**src/rtl/filter_step_seq_pkg.sv**
```systemverilog
// -----------------------------------------------------------------------------
// filter_step_seq_pkg
// Shared definitions for the filter step-response sequencer.
//   - default parameter values used by filter_step_sequencer / settle_detector
//   - state_t   : sequencer FSM states
//   - level_t   : signed v_in/v_out code at the default width
//   - diff_t    : one bit wider than level_t so v_out[n]-v_out[n-1] never wraps
//   - result_t  : one per-step result record (step, cycles, value, timeout)
// No ports (package).
// -----------------------------------------------------------------------------
package filter_step_seq_pkg;

  localparam int WIDTH_DEF      = 25;
  localparam int N_STEPS_DEF    = 4;
  localparam int CNT_W_DEF      = 16;
  localparam int TOL_DEF        = 4;
  localparam int SETTLE_CNT_DEF = 8;
  localparam int MAX_WAIT_DEF   = 4000;

  typedef enum logic [2:0] {
    IDLE   = 3'd0,
    APPLY  = 3'd1,
    WAIT   = 3'd2,
    RECORD = 3'd3,
    DONE   = 3'd4
  } state_t;

  typedef logic signed [WIDTH_DEF-1:0] level_t;
  typedef logic signed [WIDTH_DEF:0]   diff_t;

  typedef struct packed {
    logic [$clog2(N_STEPS_DEF)-1:0] step;
    logic [CNT_W_DEF-1:0]           cycles;
    level_t                         value;
    logic                           timeout;
  } result_t;

endpackage

```
**src/rtl/filter_step_sequencer_settle_detector.sv**
```systemverilog
// -----------------------------------------------------------------------------
// settle_detector
// Tracks successive v_out samples and decides when the filter output has
// settled: |v_out[n] - v_out[n-1]| <= TOL for SETTLE_CNT consecutive cycles.
// Ports:
//   clk, rst  : clock, synchronous active-high reset
//   clear     : re-arm (v_prev <= v_out, run counter <= 0); used when a new
//               level is applied
//   enable    : one observation cycle (compare, advance/clear run counter)
//   v_out     : filter output sample
//   v_prev    : last sampled v_out (holds while neither clear nor enable)
//   settled   : combinational; high in the observation cycle that completes
//               the SETTLE_CNT-long run of in-tolerance differences
// -----------------------------------------------------------------------------
module settle_detector #(
  parameter int WIDTH      = 25,
  parameter int TOL        = 4,
  parameter int SETTLE_CNT = 8
) (
  input  logic                    clk,
  input  logic                    rst,
  input  logic                    clear,
  input  logic                    enable,
  input  logic signed [WIDTH-1:0] v_out,
  output logic signed [WIDTH-1:0] v_prev,
  output logic                    settled
);
  import filter_step_seq_pkg::*;

  localparam int SC_W = $clog2(SETTLE_CNT + 1);

  logic signed [WIDTH-1:0] v_prev_q;
  logic [SC_W-1:0]         stable_cnt_q;
  logic [SC_W-1:0]         stable_cnt_d;
  logic signed [WIDTH:0]   diff;
  logic [WIDTH:0]          diff_mag;
  logic                    in_tol;

  // Sign-extend both operands by one bit: the difference of two WIDTH-bit
  // signed codes always fits in WIDTH+1 bits, and so does its magnitude.
  always_comb begin
    diff     = {v_out[WIDTH-1], v_out} - {v_prev_q[WIDTH-1], v_prev_q};
    diff_mag = diff[WIDTH] ? -diff : diff;
    in_tol   = (diff_mag <= (WIDTH+1)'(TOL));
  end

  always_comb begin
    stable_cnt_d = stable_cnt_q;
    if (clear) begin
      stable_cnt_d = '0;
    end else if (enable) begin
      if (in_tol) begin
        // Saturate so a long quiet stretch cannot wrap back to zero.
        stable_cnt_d = (stable_cnt_q == SC_W'(SETTLE_CNT)) ? stable_cnt_q
                                                             : stable_cnt_q + 1'b1;
      end else begin
        stable_cnt_d = '0;
      end
    end
  end

  assign settled = enable && (stable_cnt_d == SC_W'(SETTLE_CNT));
  assign v_prev  = v_prev_q;

  always_ff @(posedge clk) begin
    if (rst) begin
      v_prev_q     <= '0;
      stable_cnt_q <= '0;
    end else begin
      stable_cnt_q <= stable_cnt_d;
      if (clear || enable) begin
        v_prev_q <= v_out;
      end
    end
  end

endmodule

```
**src/rtl/filter_step_sequencer.sv**
```systemverilog
// -----------------------------------------------------------------------------
// filter_step_sequencer
// Steps the emulated filter's input through a programmed table of levels and,
// for every step, reports how long v_out took to settle (or that it timed out)
// and the v_out value at that moment.
// Ports:
//   clk, rst     : clock, synchronous active-high reset (also clears the table)
//   cfg_we       : table write strobe, honoured only while idle
//   cfg_addr     : table index
//   cfg_data     : signed step level
//   start        : run request, honoured only while idle
//   v_in         : registered signed drive to the filter input
//   v_out        : signed filter output sample
//   busy         : high from the cycle after start through the DONE cycle
//   done         : one-cycle pulse after the last step is recorded
//   res_valid    : one-cycle pulse per completed step
//   res_step     : step index of the result
//   res_cycles   : cycles from level applied to settled (or MAX_WAIT)
//   res_value    : v_out sampled in the last observation cycle
//   res_timeout  : step reached MAX_WAIT without settling
// -----------------------------------------------------------------------------
module filter_step_sequencer #(
  parameter int WIDTH      = 25,
  parameter int N_STEPS    = 4,
  parameter int CNT_W      = 16,
  parameter int TOL        = 4,
  parameter int SETTLE_CNT = 8,
  parameter int MAX_WAIT   = 4000
) (
  input  logic                         clk,
  input  logic                         rst,
  input  logic                         cfg_we,
  input  logic [$clog2(N_STEPS)-1:0]   cfg_addr,
  input  logic signed [WIDTH-1:0]      cfg_data,
  input  logic                         start,
  output logic signed [WIDTH-1:0]      v_in,
  input  logic signed [WIDTH-1:0]      v_out,
  output logic                         busy,
  output logic                         done,
  output logic                         res_valid,
  output logic [$clog2(N_STEPS)-1:0]   res_step,
  output logic [CNT_W-1:0]             res_cycles,
  output logic signed [WIDTH-1:0]      res_value,
  output logic                         res_timeout
);
  import filter_step_seq_pkg::*;

  localparam int              AW         = $clog2(N_STEPS);
  localparam logic [AW-1:0]   LAST_STEP  = AW'(N_STEPS - 1);
  localparam logic [CNT_W-1:0] MAX_WAIT_C = CNT_W'(MAX_WAIT);
  localparam logic [CNT_W-1:0] CNT_SAT    = '1;

  state_t                  state_q, state_d;
  logic [AW-1:0]           step_q, step_d;
  logic [CNT_W-1:0]        wait_cnt_q, wait_cnt_d;
  logic signed [WIDTH-1:0] v_in_q;
  logic signed [WIDTH-1:0] table_q [N_STEPS];

  logic [AW-1:0]           res_step_q;
  logic [CNT_W-1:0]        res_cycles_q;
  logic                    res_timeout_q;

  logic                    det_clear;
  logic                    det_en;
  logic                    det_settled;
  logic signed [WIDTH-1:0] det_v_prev;
  logic                    rec_load;
  logic                    rec_timeout;
  logic                    tbl_wr_en;

  // ---------------------------------------------------------------------------
  // Level table. Writes are dropped once a run is in progress; a write in the
  // same idle cycle as start lands before APPLY reads the table.
  // ---------------------------------------------------------------------------
  assign tbl_wr_en = cfg_we && (state_q == IDLE);

  always_ff @(posedge clk) begin
    if (rst) begin
      for (int i = 0; i < N_STEPS; i++) begin
        table_q[i] <= '0;
      end
    end else if (tbl_wr_en) begin
      table_q[cfg_addr] <= cfg_data;
    end
  end

  // ---------------------------------------------------------------------------
  // Settle detection
  // ---------------------------------------------------------------------------
  settle_detector #(
    .WIDTH      (WIDTH),
    .TOL        (TOL),
    .SETTLE_CNT (SETTLE_CNT)
  ) u_settle (
    .clk     (clk),
    .rst     (rst),
    .clear   (det_clear),
    .enable  (det_en),
    .v_out   (v_out),
    .v_prev  (det_v_prev),
    .settled (det_settled)
  );

  // ---------------------------------------------------------------------------
  // FSM: next state and per-state controls
  // ---------------------------------------------------------------------------
  always_comb begin
    state_d     = state_q;
    step_d      = step_q;
    wait_cnt_d  = wait_cnt_q;
    det_clear   = 1'b0;
    det_en      = 1'b0;
    rec_load    = 1'b0;
    rec_timeout = 1'b0;

    case (state_q)
      IDLE: begin
        if (start) begin
          state_d = APPLY;
          step_d  = '0;
        end
      end

      APPLY: begin
        det_clear  = 1'b1;
        wait_cnt_d = '0;
        state_d    = WAIT;
      end

      WAIT: begin
        det_en     = 1'b1;
        wait_cnt_d = (wait_cnt_q == CNT_SAT) ? wait_cnt_q : wait_cnt_q + 1'b1;
        // Settling wins over timeout when both land in the same cycle.
        if (det_settled) begin
          state_d  = RECORD;
          rec_load = 1'b1;
        end else if (wait_cnt_d == MAX_WAIT_C) begin
          state_d     = RECORD;
          rec_load    = 1'b1;
          rec_timeout = 1'b1;
        end
      end

      RECORD: begin
        if (step_q == LAST_STEP) begin
          state_d = DONE;
        end else begin
          step_d  = step_q + 1'b1;
          state_d = APPLY;
        end
      end

      DONE: begin
        state_d = IDLE;
      end

      default: begin
        state_d = IDLE;
      end
    endcase
  end

  always_ff @(posedge clk) begin
    if (rst) begin
      state_q       <= IDLE;
      step_q        <= '0;
      wait_cnt_q    <= '0;
      v_in_q        <= '0;
      res_step_q    <= '0;
      res_cycles_q  <= '0;
      res_timeout_q <= 1'b0;
    end else begin
      state_q    <= state_d;
      step_q     <= step_d;
      wait_cnt_q <= wait_cnt_d;
      if (state_q == APPLY) begin
        v_in_q <= table_q[step_q];
      end
      if (rec_load) begin
        res_step_q    <= step_q;
        res_cycles_q  <= wait_cnt_d;
        res_timeout_q <= rec_timeout;
      end
    end
  end

  // ---------------------------------------------------------------------------
  // Outputs
  // ---------------------------------------------------------------------------
  assign v_in        = v_in_q;
  assign busy        = (state_q != IDLE);
  assign done        = (state_q == DONE);
  assign res_valid   = (state_q == RECORD);
  assign res_step    = res_step_q;
  assign res_cycles  = res_cycles_q;
  assign res_timeout = res_timeout_q;
  // The detector samples v_out on every observation cycle and holds it through
  // RECORD, so its last sample is exactly the value at WAIT exit.
  assign res_value   = det_v_prev;

endmodule

```
**config.mk**
```make
export PLATFORM = ihp-sg13g2
export DESIGN_NAME = filter_step_sequencer
export DESIGN_NICKNAME = d
export VERILOG_FILES = /design/src/rtl/filter_step_seq_pkg.sv /design/src/rtl/filter_step_sequencer_settle_detector.sv /design/src/rtl/filter_step_sequencer.sv
export SDC_FILE = /design/constraint.sdc
export NUM_CORES = 1
export LEC_CHECK = 0
export BUFFER_PORTS_ARGS = -buffer_cell sg13g2_buf_2
export CORE_MARGIN = 35
export CORE_UTILIZATION = 50
export CTS_BUF_LIST = sg13g2_buf_8
export DETAILED_ROUTE_END_ITERATION = 16
export GPL_ROUTABILITY_DRIVEN = 1
export GPL_TIMING_DRIVEN = 0
export HOLD_SLACK_MARGIN = 0.03
export PLACE_DENSITY = 0.7
export SLEW_MARGIN = 20
export SYNTH_ARGS = -nofsm -noshare
export SYNTH_HDL_FRONTEND = slang
export SYNTH_HIERARCHICAL = 1
export SYNTH_SLANG_ARGS = --single-unit
```
**constraint.sdc**
```tcl
create_clock -name clk -period 4.8 [get_ports clk]
set_input_delay 0 -clock clk [delete_from_list [all_inputs] [get_ports clk]]
set_output_delay 0 -clock clk [all_outputs]
set_load 0.05 [all_outputs]
```
After elaboration in Yosys (flattened, before gate mapping)
Memories as Yosys holds them, arrays and structs flattened. A register that Yosys moved wholly into a read port is not among the register bits.
Cells that the tools add are included.
{"block": "classes", "magnitude_cmp": 1, "eq_ne": 12, "n_reduce_logical": 9, "addsub": 5, "mux": 30}
{"operator": "case mux 16 bit (2 select lines)", "n": 1}
{"operator": "less-or-equal comparator 26 x 3 -> 1 bit (second input constant)", "n": 1}
{"operator": "2-to-1 mux 26 bit", "n": 1}
{"operator": "negator 26 bit", "n": 1}
{"operator": "subtractor 25 x 25 -> 26 bit", "n": 1}
{"operator": "2-to-1 mux 25 bit", "n": 1}
{"operator": "OR reduction 25 bit", "n": 1}
{"operator": "adder 16 x 1 -> 16 bit (second input constant)", "n": 1}
{"operator": "== test 16 x 12 -> 1 bit (second input constant)", "n": 1}
{"operator": "== test 16 bit (second input constant)", "n": 1}
{"operator": "2-to-1 mux 16 bit", "n": 1}
{"operator": "2-to-1 mux 4 bit", "n": 4}
{"operator": "2-to-1 mux 1 bit", "n": 13}
{"operator": "2-to-1 mux 3 bit", "n": 4}
{"operator": "case mux 3 bit (4 select lines)", "n": 1}
{"operator": "== test 4 bit (second input constant)", "n": 2}
{"operator": "== test 3 x 2 -> 1 bit (second input constant)", "n": 2}
{"operator": "2-to-1 mux 2 bit", "n": 3}
{"operator": "adder 4 x 1 -> 4 bit (second input constant)", "n": 1}
{"operator": "inequality test 2 bit (second input constant)", "n": 2}
{"operator": "case mux 2 bit (2 select lines)", "n": 1}
{"operator": "== test 3 x 1 -> 1 bit (second input constant)", "n": 1}
{"operator": "== test 3 bit (second input constant)", "n": 1}
{"operator": "logical NOT 3 bit", "n": 1}
{"operator": "other kinds (9)", "n": 10}
{"block": "totals", "regBits": 69, "n_memories": 1, "in_bits": 56, "elab_cells": 66, "mem_bits_rw": 100, "out_inout_bits": 72}
{"name": "table_q", "depth": 4, "word_bits": 25, "rd": 1, "rd_ports_with_merged_regs": 1, "wr": 4, "line": "filter_step_sequencer.sv:57", "rtl": "logic signed [WIDTH-1:0] table_q [N_STEPS];"}

Logic depth before layout (Yosys ltp)
Gate-level depths: netlist of run 1.
{"block": "logic_depth", "ltp_word": 11, "ltp_mapped": 21, "mapped_depth_nobuf": 16}

By module
The synthesis of run 1 kept the hierarchy.
{"mod": "filter_step_sequencer", "cells_each": 782, "seq_area_each_um2": 8083.2, "n_inst": 1, "area_each_um2": 14685.7}
{"mod": "settle_detector", "cells_each": 639, "seq_area_each_um2": 1420.7, "n_inst": 1, "area_each_um2": 7362.5}

Worst setup path after synthesis of run 1
Ideal clock, no wire load.
{"block": "synth_timing", "path_type": "register to register", "from": "register u_settle.v_prev_q[2] (netlist: u_settle/v_prev[2])", "to": "register res_cycles_q[7] (netlist: res_cycles[7])", "t_required_ns": 4.678, "setup_slack_ns": 1.563, "path_stages_with_launch": 21, "setup_time_ns": 0.122, "t_arrival_ns": 3.115, "path_buffers": 4, "period_less_slack_ns": 3.237, "path_cell_list": "dfrbpq_1 buf_2 nand2b_2 a221oi_1 buf_4 a221oi_1 buf_1 or4_1 and4_1 or3_1 nor4_2 and4_1 nand4_1 o21ai_1 and4_1 nand3_1 nor4_2 a21oi_2 nor2_1 buf_2 mux2_1"}
{"block": "synth_via", "elab_chain_len": 11}
{"item": "start: declaration", "line": "filter_step_sequencer_settle_detector.sv:32", "rtl": "logic signed [WIDTH-1:0] v_prev_q;"}
{"item": "start signal: assignment", "line": "filter_step_sequencer_settle_detector.sv:72", "rtl": "v_prev_q <= v_out;"}
{"item": "subtractor 25 x 25 -> 26 bit *", "line": "filter_step_sequencer_settle_detector.sv:42", "rtl": "diff = {v_out[WIDTH-1], v_out} - {v_prev_q[WIDTH-1], v_prev_q};"}
{"item": "negator 26 bit", "line": "filter_step_sequencer_settle_detector.sv:43", "rtl": "diff_mag = diff[WIDTH] ? -diff : diff;"}
{"item": "2-to-1 mux 26 bit *", "line": "filter_step_sequencer_settle_detector.sv:43"}
{"item": "less-or-equal comparator 26 x 3 -> 1 bit *", "line": "filter_step_sequencer_settle_detector.sv:44", "rtl": "in_tol = (diff_mag <= (WIDTH+1)'(TOL));"}
{"item": "2-to-1 mux 4 bit *", "line": "filter_step_sequencer_settle_detector.sv:52", "rtl": "if (in_tol) begin"}
{"item": "2-to-1 mux 4 bit *", "line": "filter_step_sequencer_settle_detector.sv:51", "rtl": "end else if (enable) begin"}
{"item": "2-to-1 mux 4 bit *", "line": "filter_step_sequencer_settle_detector.sv:49", "rtl": "if (clear) begin"}
{"item": "== test 4 bit *", "line": "filter_step_sequencer_settle_detector.sv:62", "rtl": "assign settled = enable && (stable_cnt_d == SC_W'(SETTLE_CNT));"}
{"item": "logical AND 1 bit *", "line": "filter_step_sequencer_settle_detector.sv:62"}
{"item": "net det_settled", "line": "filter_step_sequencer.sv:65", "rtl": "logic det_settled;"}
{"item": "2-to-1 mux 1 bit *", "line": "filter_step_sequencer.sv:134", "rtl": "if (det_settled) begin"}
{"item": "2-to-1 mux 1 bit *", "line": "filter_step_sequencer.sv:116", "rtl": "case (state_q)"}
{"item": "end signal: assignment", "line": "filter_step_sequencer.sv:181", "rtl": "res_cycles_q <= wait_cnt_d;"}
{"item": "end: declaration", "line": "filter_step_sequencer.sv:60", "rtl": "logic [CNT_W-1:0] res_cycles_q;"}
Mark *: on every way through the listed nets, which the timed path passes. The rest lies on a longest branch.
A chain may end at the register's enable or synchronous reset.

Final worst setup path of run 1
{"block": "layout_timing", "from": "register u_settle.v_prev_q[5] (netlist: u_settle/v_prev[5])", "to": "register res_step_q[0] (netlist: res_step[0])"}
{"block": "layout_via", "elab_chain_len": 11}
{"item": "subtractor 25 x 25 -> 26 bit *", "line": "filter_step_sequencer_settle_detector.sv:42"}
{"item": "negator 26 bit", "line": "filter_step_sequencer_settle_detector.sv:43"}
{"item": "2-to-1 mux 26 bit *", "line": "filter_step_sequencer_settle_detector.sv:43"}
{"item": "less-or-equal comparator 26 x 3 -> 1 bit *", "line": "filter_step_sequencer_settle_detector.sv:44"}
{"item": "2-to-1 mux 4 bit *", "line": "filter_step_sequencer_settle_detector.sv:52"}
{"item": "2-to-1 mux 4 bit *", "line": "filter_step_sequencer_settle_detector.sv:51"}
{"item": "2-to-1 mux 4 bit *", "line": "filter_step_sequencer_settle_detector.sv:49"}
{"item": "== test 4 bit *", "line": "filter_step_sequencer_settle_detector.sv:62"}
{"item": "logical AND 1 bit *", "line": "filter_step_sequencer_settle_detector.sv:62"}
{"item": "net det_settled", "line": "filter_step_sequencer.sv:65"}
{"item": "2-to-1 mux 1 bit *", "line": "filter_step_sequencer.sv:134"}
{"item": "2-to-1 mux 1 bit *", "line": "filter_step_sequencer.sv:116"}
{"item": "end signal: assignment", "line": "filter_step_sequencer.sv:180", "rtl": "res_step_q <= step_q;"}
{"item": "end: declaration", "line": "filter_step_sequencer.sv:59", "rtl": "logic [AW-1:0] res_step_q;"}
Marked as above.

==> results of run 1 <==
==> how the worst max path moves through the flow <==
stage	startpoint	to	slack, ps	cells past startpoint
finish	u_settle/v_prev[5]$_SDFFE_PP0P_	res_step[0]$_SDFFE_PP0P_	740	22
global route	u_settle/v_prev[5]$_SDFFE_PP0P_	res_step[0]$_SDFFE_PP0P_	450	22
CTS	u_settle/v_prev[5]$_SDFFE_PP0P_	res_step[0]$_SDFFE_PP0P_	780	22
detailed placement	u_settle/v_prev[5]$_SDFFE_PP0P_	res_step[0]$_SDFFE_PP0P_	810	22
global placement	u_settle/v_prev[5]$_SDFFE_PP0P_	res_cycles[4]$_SDFFE_PP0P_	1130	18
floorplan	u_settle/v_prev[2]$_SDFFE_PP0P_	res_cycles[7]$_SDFFE_PP0P_	1560	20
==> area by class of cell <==
class / count / area (um2)
Clock inverter: 2 / 10.9
Multi-Input combinational cell: 1074 / 11100
Buffer: 107 / 1190
Fill cell: 2241 / 15800
Clock buffer: 49 / 1160
Tie cell: 194 / 1410
Timing Repair Buffer: 239 / 2430
Sequential cell: 194 / 9500
Inverter: 44 / 243
==> per-stage QoR <==
step / instances / setup WS [ps]
global route: 1903 / 453
detailed placement: 1799 / 806
floorplan: 1613 / 1560
CTS: 1903 / 780
finish: 1903 / 736
global placement: 1732 / 1130
==> worst max-delay path: stages, from the launching register on <==
cell             delay [ps]
sg13g2_dfrbpq_1         200
sg13g2_buf_8             80
sg13g2_buf_1            150
sg13g2_nand2b_1         160
sg13g2_nand4_1          170
sg13g2_nor4_2           320
sg13g2_a21oi_2          250
sg13g2_a21o_1           160
sg13g2_buf_1            120
sg13g2_and4_1           110
sg13g2_nor2_1           230
sg13g2_buf_4            180
sg13g2_buf_1            180
sg13g2_a22oi_1          120
sg13g2_a221oi_1         200
sg13g2_and4_1           210
sg13g2_nand3_1          210
sg13g2_nor4_2           230
sg13g2_a21oi_2          120
sg13g2_buf_2            130
sg13g2_buf_1            170
sg13g2_o21ai_1          130
sg13g2_a21oi_1           80
==> kinds of logic (layout without fill, tap and decap cells) <==
family | Yosys count | in the layout
xor+xnor | 28 | 28
other cells | 2 | 194
buf+inv | 151 | 441
mux | 66 | 66
simple gates | 665 | 665
flops | 194 | 194
compound gates | 315 | 315
==> cells in the mapped netlist (27+ instances only) <==
cell             count  area (um2)
sg13g2_and2_1       27         245
sg13g2_o21ai_1     123        1120
sg13g2_a21oi_1     133        1210
sg13g2_nor2b_1      74         671
sg13g2_nor2_1       51         370
sg13g2_nand2b_1     88         798
sg13g2_mux2_1       41         744
sg13g2_nor3_1       30         272
sg13g2_nand3_1      38         345
sg13g2_buf_1        57         414
sg13g2_dfrbpq_1    194        9500
sg13g2_nand2_1     250        1810
sg13g2_inv_1        42         229
sg13g2_a221oi_1     28         406
==> state kept, by name (all words and copies together) (netlist names) <==
| register | count |
|---|---|
| wait_cnt_q | 16 |
| step_q | 2 |
| res_cycles | 16 |
| res_step | 2 |
| table_q | 100 |
| state_q | 3 |
| v_in | 25 |
| res_timeout | 1 |
| u_settle/v_prev | 25 |
| u_settle/stable_cnt_q | 4 |
==> routing by layer <==
layer   vias to the layer above  share of wire  global-route usage  wire [um]
Metal5                        -              0                   0          0
Metal4                        0          0.042             0.00279       2240
Metal3                      343           0.41               0.131      21900
Metal2                     5361           0.55               0.228      29200
Metal1                     5856              -                   -          -
==> repair_timing <==
item                                   4_1_cts  5_1_grt
hold buffers                                53        0
endpoints found under the hold margin      128        0
gates resized for setup                      0        0
==> report_power, final <==
group,total [W],internal [W],switching (W)
sequential,0.00231,0.00227,0.0000313
clock,0.00122,0.000750,0.000470
combinational,0.000761,0.000296,0.000465
total,0.00429,0.00332,0.000966
==> run summary, run 1 <==
The via count of the first global-routing pass came out at 11.4k. The tree is rooted in a sg13g2_buf_8. Relative to the synthesized area, the layout overhead comes to 22.6%. The top flip-flop cell by instance count after synthesis is sg13g2_dfrbpq_1. Power spread over the standard cell area amounts to around 160 nW/um2.

The simple-gate portion of the synthesized area came out at 0.267. The critical path is of the flop to flop type. The global-route wire length before repair came out at 79900 um. The synthesis-stage register bit count is between 150 and 200. The synthesized-area fraction occupied by ao, oa, aoi and oai cells is 0.141. In this run the vertical extent of the chip is approximately 280 um.

The post-detailed-route wirelength per cell came out at ~28 um. The worst relative slew slack is 0.806. The reported leakage power is approximately 1100 nW. The share of the synthesized netlist area taken by xor and xnor gates is 0.0184.

The total routing resource utilization after global routing came out at 0.0879. The instance area after placement came out at around 25000 um2. The path with the worst hold slack has its endpoint at u_settle/v_prev[12]$_SDFFE_PP0P_. The final standard cell area without fillers came out at approximately 27000 um2. The design draws about 0.0043 W.

The final-report hold violation count is 0. The number of max-cap violations came out at 0. The horizontal die dimension is 280 um. The post-route DRC violation count came out at 0. Setup repair after global routing left no endpoint under its margin. After floorplanning, the core was divided into 54 placement rows.

The clock latency on the worst-skew pair came out at between 300 and 400 ps. The number of max-fanout violations in the final report is 1. The maximum clock insertion buffer count came out at 3.

The number of antenna violations at the first check in global routing came to 0. The HPWL after detailed placement is 42500 um. The checks that failed: fanout limit. The worst hold path cell count is 4.

The area of the die came out at 78400 um2. The maximum clock rate is ~250 MHz. The run finished, with violations left. The instance count of the mapped netlist came out at 1421. STA classifies the critical path endpoint as a flop. Summed over all layers, the global routing overflow is 0. Leaving out fill and tap cells, the most frequent cell in the layout is sg13g2_nand2_1. The final layout contains 1959 nets. The endpoint identified for the worst register-to-register timing path is res_step[0]$_SDFFE_PP0P_. The number of nets with antenna violations after detailed routing came out at 0. In the layout the commonest cells are 250 x sg13g2_nand2_1, 194 x sg13g2_dfrbpq_1, 194 x sg13g2_tiehi.

Clock tree synthesis inserted a total of 49 buffers. The worst supply voltage drop on vdd came out at about 3.1 mV. The starting density of the core is 0.515.

The via density per instance is around 6. After clock tree synthesis, the clock-pin slew on the worst setup and hold paths is 30 ps. The top fanout value on the critical path is 8.

The class of the tightest hold or removal check is input pin to flop. Counting distinct cell types in the post-synthesis netlist gives 41. The setup slack of the worst register-to-register path is 740 ps.

The area of the mapped netlist is about 22000 um2. At the end of routability-driven placement, the weighted congestion stood at 0.512. The worst-margin pin slew came out at a little under 500 ps. The share of the cycle needed by the critical path after routing came out at 0.847. The number of tap cells added at floorplan is 0.

The worst clock skew on the final layout came out at approximately 9.3 ps. The I/O pin count is around 130. The number of antenna cells inserted came out at 0. The tightest hold margin came out at 64.9 ps. The number of sinks handled by clock tree synthesis is 194. The number of detailed-routing iterations run before antenna repair came out at 6.

STA classifies the critical path startpoint as a flop. The final-layout setup total negative slack is 0 ps. The worst hold path begins at v_out[12].

The CTS tree is built. In the final layout, the share of cells above drive strength 1 is 0.126. The post-synthesis sequential area ratio came out at 0.431. The level count of the clock H-tree is 5. The count of buffers inserted at the top-level ports came out at approximately 120. For this block, the via count after detailed routing is approximately 12k.

The signal arrival time at the worst endpoint is about 4200 ps. The count of pins over their slew limit came out at 0. For this block, the routed nets add up to approximately 53000 um of wire. The detailed router's first-iteration violation count is roughly 770. Data on the critical path is required at its endpoint by 4980 ps. The count of yosys warnings during synthesis came out at 4. The mean instance size in the synthesized netlist came out at roughly 16 um2. Entering global routing, the biggest net connects 17 pins. After synthesis, the largest family of logic cells by area is simple AND/OR/NAND/NOR gates.

The core region is ~43000 um2. Setup violations remaining at the end of the flow were counted as 0. In this run the post-CTS setup repair buffer count came out at 0.

At the end of the flow the core is filled with cells to 0.632. The post-layout minimum cycle time came out at 4060 ps. The worst register-to-register path begins at u_settle/v_prev[5]$_SDFFE_PP0P_. The worst-case reg-to-reg path depth is 22. The multiplexer share of the synthesized area is 0.0769.
Power figures use the tool's default switching activity.
==> inputs of run 2 (changes only) <==
--- a/config.mk
+++ b/config.mk
@@ -5,6 +5,7 @@
 export SDC_FILE = /design/constraint.sdc
 export NUM_CORES = 1
 export LEC_CHECK = 0
+export ABC_AREA = 1
 export BUFFER_PORTS_ARGS = -buffer_cell sg13g2_buf_2
 export CORE_MARGIN = 35
 export CORE_UTILIZATION = 50
@@ -13,7 +14,7 @@
 export GPL_ROUTABILITY_DRIVEN = 1
 export GPL_TIMING_DRIVEN = 0
 export HOLD_SLACK_MARGIN = 0.03
-export PLACE_DENSITY = 0.7
+export PLACE_DENSITY = 0.71
 export SLEW_MARGIN = 20
 export SYNTH_ARGS = -nofsm -noshare
 export SYNTH_HDL_FRONTEND = slang
==> constraint.sdc (replaced) <==
create_clock -name clk -period 4 [get_ports clk]
set_input_delay 0 -clock clk [delete_from_list [all_inputs] [get_ports clk]]
set_output_delay 0 -clock clk [all_outputs]
set_load 0.05 [all_outputs]
==> run 2 against run 1 <==
Effect of this change: the flow still finishes with violations (fanout limit); setup slack got worse by 370 ps; largest cell class is now flip-flops and latches; register-to-register slack got worse by 370 ps; global-route usage decreased by 0.060 points; clock skew fell by 3.2 ps; cell count decreased by 4.4%; sequential cell count did not move; non-clock buffer count fell by 25; count of clock-buffer cells in the layout stayed put; synthesized cell count fell by 7.1%; highest routed layer is now Metal5; maximum frequency rose by 12%.
==> run summary, run 2 <==
The routed via count came out at 10.1k. The count of buffers inserted at the top-level ports came out at 126. By instance count, the cell type seen most on the critical path is sg13g2_nand2_2. The number of antenna cells inserted came out at 0. Summed over all layers, the routed wires come to approximately 47000 um.

The post-detailed-route wirelength per cell came out at 25.7 um. The number of sinks handled by clock tree synthesis came out at 194. Before antenna repair, the detailed router went through 5 iterations. The synthesis-stage register bit count is about 190.

In this run the critical register-to-register path is captured at res_step[0]$_SDFFE_PP0P_. Ranked by total cell area, the synthesized netlist is headed by sg13g2_dfrbpq_1 50%, sg13g2_nand2_1 8.4%, sg13g2_o21ai_1 6.6%. Together, buffers and inverters on the worst path number 2. The total routing resource utilization after global routing is 0.0873.

The number of max-cap violations came out at 0. The signal arrival time at the worst endpoint came out at approximately 3800 ps. The maximum clock rate is 275 MHz. Of the post-synthesis cell area, the dominant cell type holds 0.498. The number of tap cells added at floorplan is 0.

The number of stages on the worst setup path came out at 37. The tightest hold margin is between 60 and 70 ps. After floorplanning, the core was sized to cover between 30000 and 40000 um2. The starting density of the core came out at 0.517. For this design the static power due to leakage is roughly 900 nW. The clock passes through at most 3 buffers.

The number of distinct library cell variants in the gate-level netlist after synthesis is 29. The critical path starts at u_settle/v_prev[1]$_SDFFE_PP0P_. The number of setup violations in the final report is 0.

Across the whole layout, storage elements account for roughly 9500 um2. The library cell used most frequently in the layout, excluding fill and tap cells, is sg13g2_nand2_1. Entering global routing, the biggest net connects 17 pins. In this run the worst setup path terminates at res_step[0]$_SDFFE_PP0P_.

For the pin with the worst max-slew slack, the measured transition is a little under 400 ps. Synthesis produced a netlist whose cell count is 1320. The delay of the slowest critical-path stage came out at 220 ps. The worst register-to-register path begins at u_settle/v_prev[1]$_SDFFE_PP0P_.

The count of pins over their slew limit came out at 0. The post-synthesis sequential area ratio came out at 0.498. The horizontal die dimension is ~270 um. The largest delay contributor family on the critical path is simple AND/OR/NAND/NOR gates. The final-report hold violation count is 0. After detailed routing, the number of remaining DRC violations is 0. In this run, CTS created clock tree buffers numbering between 40 and 50. In this run the power density over the cells is 220 nW/um2. The area of the die is between 70000 and 80000 um2.

The largest total area in the synthesized netlist belongs to sg13g2_dfrbpq_1. In the finished design, the share of the clock period the worst path needs comes to 0.909. The area of the mapped netlist came out at roughly 19000 um2. By count the netlist is led by 222 x sg13g2_nand2_1, 194 x sg13g2_dfrbpq_1, 153 x sg13g2_nor2_1, 138 x sg13g2_o21ai_1, 126 x sg13g2_inv_1. Of the cells placed in the final design, the portion with a size suffix greater than 1 is 0.142. The worst-case reg-to-reg path depth is 37. The floorplan step set the die height to about 270 um. The final global-route overflow total came out at 0. The critical path is of the flop to flop type.

The top fanout value on the critical path is 8. The top flip-flop cell by instance count after synthesis is sg13g2_dfrbpq_1. The nature of the critical path startpoint is a flop.

The library cells used most frequently in the layout, excluding fill and tap cells, are 216 x sg13g2_nand2_1, 194 x sg13g2_tiehi, 192 x sg13g2_dfrbpq_1. The worst path setup slack after routing is approximately 360 ps. The path class of the tightest hold or removal check is input pin to flop. The final reports fail on fanout limit. The final design utilization is 0.661. The via count of the first global-routing pass is 10.3k. The register with the most flip-flops in the final layout is table_q. The I/O pin count is 128. The HPWL after detailed placement came out at 36700 um. The number of max-fanout violations in the final report came out at 1. The relative area change from synthesis to final layout is 27.8%. Clock latency on the worst-skew pair, taken at its later pin, is a little over 300 ps. The setup slack of the worst register-to-register path is roughly 360 ps.

The number of antenna violations at the first check in global routing is 0. The CTS tree is built. The multi-input logic area is 8450 um2. The flow ran to the end, but the final reports show violations. The global-route wire length before repair came out at slightly above 70000 um. The final standard cell area without fillers is roughly 24000 um2. The instance area after placement is ~22000 um2. The number of nets with antenna violations after detailed routing came out at 0. The post-layout minimum cycle time is 3640 ps.

The worst clock skew on the final layout is ~6 ps. The register with the most flip-flops in the layout has 100 of them. The number of placement rows came out at 50. The worst relative slew slack came out at 0.846. Averaged over all synthesized cells, the footprint is around 14 um2. The first routing iteration left 553 violations. The level count of the clock H-tree came out at 5. The via density per instance is approximately 5.6. STA puts the critical path data required time at ~4200 ps. The final layout contains about 1.9k nets. The root buffer cell chosen for the clock tree is sg13g2_buf_8.

The count of yosys warnings during synthesis came out at 4. The clock-pin slew on the worst setup and hold paths came out at 30 ps. STA classifies the critical path endpoint as a flop. The final weighted congestion of routability-driven global placement is roughly 0.53. In the post-synthesis netlist, the cell with the most instances is sg13g2_nand2_1. The layout filler cell count is around 2.0k. The highest-delay cell along the critical path is sg13g2_nand3b_1.

The setup slack at placement came out at -78.8 ps. The worst supply voltage drop on vdd came out at approximately 7.6 mV.
-- run 2: per-stage QoR --
stage | total power, W | TNS (ps) | cells
after floorplan | 0.00356 | 0 | 1512
after global placement | 0.00382 | 0 | 1638
after detailed placement | 0.00387 | -475 | 1704
after CTS | 0.00536 | 0 | 1810
after global routing | 0.00557 | -10.5 | 1819
final | 0.00536 | 0 | 1819
-- run 2: cell families after synthesis --
logic type | share of synthesized area
xor+xnor | 0.0274
simple gates | 0.270
compound gates | 0.139
buf+inv | 0.0653
flops | 0.498
other cells | 0.000760
-- run 2: cell type report --
type | count | area share
Sequential cell | 194 | 0.389
Multi-Input combinational cell | 929 | 0.346
Timing Repair Buffer | 256 | 0.108
Tie cell | 194 | 0.0577
Clock buffer | 49 | 0.0473
Inverter | 130 | 0.0293
Buffer | 65 | 0.0218
Clock inverter | 2 | 0.000446
-- run 2: worst min-delay path: stages --
cell,delay [ps]
sg13g2_buf_2,60
sg13g2_nor2b_1,100
sg13g2_nand2_1,70
sg13g2_nor3_1,40
sg13g2_a21o_1,70
-- run 2: timing repair --
action,4_1_cts,5_1_grt
setup buffers,0,9
hold endpoints to repair,132,0
resized for setup,9,21
pin swaps,0,7
hold buffers,55,0
setup endpoints to repair,16,20
-- run 2: metal layers --
| layer | GRT usage | wire, um |
|---|---|---|
| Metal5 | 0 | 60 |
| Metal4 | 0.00244 | 2000 |
| Metal3 | 0.137 | 20500 |
| Metal2 | 0.218 | 24300 |
-- run 2: how the worst min path moves through the flow --
stage	from	to	slack, ps	cells past startpoint
6_report	cfg_we	table_q[3][22]$_DFFE_PP_	70	5
5_1_grt	cfg_we	table_q[3][22]$_DFFE_PP_	60	5
4_1_cts	cfg_we	table_q[3][22]$_DFFE_PP_	40	5
3_5_place_dp	rst	u_settle/v_prev[20]$_SDFFE_PP0P_	180	2
3_3_place_gp	v_out[16]	u_settle/v_prev[16]$_SDFFE_PP0P_	200	3
2_1_floorplan	cfg_data[16]	table_q[3][16]$_DFFE_PP_	120	2
-- run 2: report_power, final --
part	total [W]	switching, W	internal, W
clock	0.00146	0.000556	0.000899
combinational	0.00103	0.000675	0.000356
sequential	0.00288	0.0000643	0.00281
total	0.00536	0.00130	0.00407
==> inputs of run 3 (changes only) <==
--- a/config.mk
+++ b/config.mk
@@ -6,15 +6,15 @@
 export NUM_CORES = 1
 export LEC_CHECK = 0
 export ABC_AREA = 1
-export BUFFER_PORTS_ARGS = -buffer_cell sg13g2_buf_2
 export CORE_MARGIN = 35
 export CORE_UTILIZATION = 50
 export CTS_BUF_LIST = sg13g2_buf_8
 export DETAILED_ROUTE_END_ITERATION = 16
+export DONT_BUFFER_PORTS = 1
 export GPL_ROUTABILITY_DRIVEN = 1
 export GPL_TIMING_DRIVEN = 0
 export HOLD_SLACK_MARGIN = 0.03
-export PLACE_DENSITY = 0.71
+export PLACE_DENSITY = 0.67
 export SLEW_MARGIN = 20
 export SYNTH_ARGS = -nofsm -noshare
 export SYNTH_HDL_FRONTEND = slang
==> run 3 against run 2 <==
Effect of this change: the flow still finishes with violations (fanout limit); non-clock buffer count shrank 114; final area shrank 4.0%; sequential cell count is the same; die area is the same; routed wire length shrank 1.1%; worst hold slack gained 13 ps; global-route usage shrank 0.16 points; critical endpoint is now res_cycles[15]$_SDFFE_PP0P_.
==> run summary, run 3 (synthesis gave the netlist of run 2 again) <==
The cell sitting at the root of the clock tree is a sg13g2_buf_8. In this run the worst path has a maximum fanout of 8. The I/O pin count came out at 128.

The count of non-filler cells in the finished layout came out at about 1.7k. The worst setup path is of the flop to flop kind. The worst setup path is captured at a flop. TritonCTS built the clock tree. The number of placement rows came out at 50. The post-route DRC violation count is 0. The highest metal layer used by the detailed router is Metal5. The clock latency on the worst-skew pair came out at 310 ps. The via count of the first global-routing pass came out at ~9.8k. The worst-case IR drop observed on VDD is ~4.9 mV.

The register with the most flip-flops in the final layout is table_q. The register with the most flip-flops in the layout has 100 of them. The critical path data required time came out at around 4200 ps. Summed over all layers, the routed wires come to between 40000 and 50000 um. The clock share of power came out at 0.275. The library cell used most frequently in the layout, excluding fill and tap cells, is sg13g2_nand2_1. The number of max-fanout violations in the final report was 1.

The final global-route overflow total is 0. The detailed router's first-iteration violation count came out at ~560. The number of tap cells added at floorplan is 0. The HPWL after detailed placement is approximately 36000 um.

The relative area change from synthesis to final layout came out at 22.7%. The share of total power in sequential cells came out at 0.574. The number of setup violations in the final report came out at 0. The largest individual stage delay along the critical path comes from the cell sg13g2_dfrbpq_2. The class of the tightest hold or removal check is input pin to flop. The floorplan step defined a die boundary enclosing just over 70000 um2.

The number of antenna cells inserted is 0. The number of nets with antenna violations after detailed routing is 0. Headroom to the max-slew limit came out at 0.642.

The number of detailed-routing iterations run before antenna repair is 5. The routed length on Metal4 came out at 1860 um. The post-layout net count came out at about 1.8k. The global-route wire length before repair came out at a little under 70000 um. The total power divided by cell area came out at roughly 230 nW/um2. The post-detailed-route wirelength per cell came out at between 20 and 30 um. The final weighted congestion of routability-driven global placement is roughly 0.52.

Max-cap violations in this run came to 0. The share of final-layout standard cells stronger than drive strength 1 came out at 0.0815. The total routing resource utilization after global routing came out at 0.0857. The checks that failed: fanout limit. The switching share of total power is 0.240. For this run, the top clock speed supported by timing is around 270 MHz.

The combinational share of power is 0.151. The number of placed instances, taps included came out at between 1.5k and 2k. The number of buffers created by CTS is just under 50.

Leaving out fill and tap cells, the most frequent cells in the layout are 214 x sg13g2_nand2_1, 194 x sg13g2_tiehi, 190 x sg13g2_dfrbpq_1. The via density per instance is 5.71. Across all layers, the routed design uses 9739 vias. The signal arrival time at the worst endpoint came out at roughly 3800 ps. The post-layout minimum cycle time is 3660 ps. At the pin with the least slew margin, the transition time is 899 ps. The routed wire length on Metal3 is 20400 um. Counting every sink on the clock net gives ~190. The H-tree was split into 5 levels. The pin count of the biggest net entering global routing came out at 17. The maximum clock insertion buffer count came out at 3.

The final-report hold violation count is 0. Clock-pin slew was measured on the worst setup and hold paths at about 30 ps. The number of antenna violations at the first check in global routing was 0. The worst clock skew on the final layout is approximately 8.4 ps. For this design the static power due to leakage is 954 nW. The dominant cell type by count on the critical path is sg13g2_nand2_1.

The largest delay contributor family on the critical path is simple AND/OR/NAND/NOR gates. The initial utilization of the core area, before any placement, comes to 0.517. The nature of the critical path startpoint is a flop. The floorplan step defined a core boundary enclosing 36900 um2. The share of the cycle needed by the critical path after routing came out at 0.914. The final design utilization came out at 0.635. The count of pins over their slew limit is 0. The delay of the slowest critical-path stage is ~280 ps. The run finished, with violations left.

The analysis attributes to net switching a power of roughly 0.0013 W. The count of buffers inserted at the top-level ports is 0. The internal power summed over all cells is approximately 0.0040 W. The detailed router put a total of ~24000 um of wire on Metal2. The number of buffer and inverter stages on the critical path came out at 4. The horizontal die dimension came out at 265 um. The die is ~270 um tall.
run 3: cell count changes in the layout (fill, tap and decap cells not counted), moves of 2 or more:
cell and change:
sg13g2_buf_1 +5, sg13g2_buf_2 -125, sg13g2_dfrbpq_1 -2, sg13g2_dfrbpq_2 +2, sg13g2_dlygate4sd3_1 +6, sg13g2_nand2_1 -2
sg13g2_nand2_2 +2
run 3: worst reg2reg max path, delay by kind of cell (launching register included):
family,cells,stage delay [ps]
AND/OR/NAND/NOR,37,2540
buffers and inverters,4,420
XOR/XNOR,2,250
AO/OA/AOI/OAI,1,70
flip-flops,1,280
run 3: worst paths after layout:
path	start	endpoint	slack, ps	cells after the start
max	u_settle/v_prev[2]$_SDFFE_PP0P_	res_cycles[15]$_SDFFE_PP0P_	340	44
min	rst	u_settle/v_prev[12]$_SDFFE_PP0P_	80	3
max reg2reg	u_settle/v_prev[2]$_SDFFE_PP0P_	res_cycles[15]$_SDFFE_PP0P_	340	44
min reg2reg	table_q[1][19]$_SDFFCE_PN0P_	table_q[1][19]$_SDFFCE_PN0P_	290	2
run 3: cell type report:
| cell class | count | area (um2) |
|---|---|---|
| inverter | 130 | 715 |
| timing repair buffer | 142 | 1640 |
| tie | 194 | 1410 |
| sequential | 194 | 9510 |
| buffer | 65 | 532 |
| multi-input combinational | 929 | 8460 |
| clock inverter | 2 | 10.9 |
| clock buffer | 49 | 1160 |
| fill | 1943 | 13500 |
run 3: power by group through the flow:
stage                     sequential, W  combinational [W]  clock [W]
after floorplan                 0.00302           0.000540          0
after global placement          0.00306           0.000683          0
after detailed placement        0.00307           0.000725          0
after CTS                       0.00305           0.000778    0.00146
after global routing            0.00306           0.000898    0.00155
final                           0.00304           0.000800    0.00145
run 3: what timing repair did:
| action | in CTS | in global routing |
|---|---|---|
| hold buffers | 61 | 0 |
| hold endpoints to repair | 132 | 0 |
| endpoints found under the setup margin | 19 | 20 |
| pin swaps | 1 | 9 |
| gates cloned | 0 | 0 |
| gates resized for setup | 13 | 24 |
| setup buffers | 1 | 14 |
run 3: layer usage:
layer,global-route usage,vias to the layer above
Metal1,-,5078
Metal2,0.208,4387
Metal4,0.00250,6
Metal5,0,-
Metal3,0.139,268
run 3: stage by stage:
stage / TNS [ps] / area [um2] / hold slack [ps] / power [W] / setup slack [ps]
after global placement: 0 / 20500 / 125 / 0.00375 / 16.1
after detailed placement: -3770 / 21000 / 129 / 0.00379 / -267
after global routing: -319 / 23400 / 93.8 / 0.00550 / -51.0
final: 0 / 23400 / 81.8 / 0.00529 / 344
after CTS: 0 / 23200 / 65.9 / 0.00529 / 7.55
after floorplan: 0 / 20500 / 119 / 0.00356 / 793
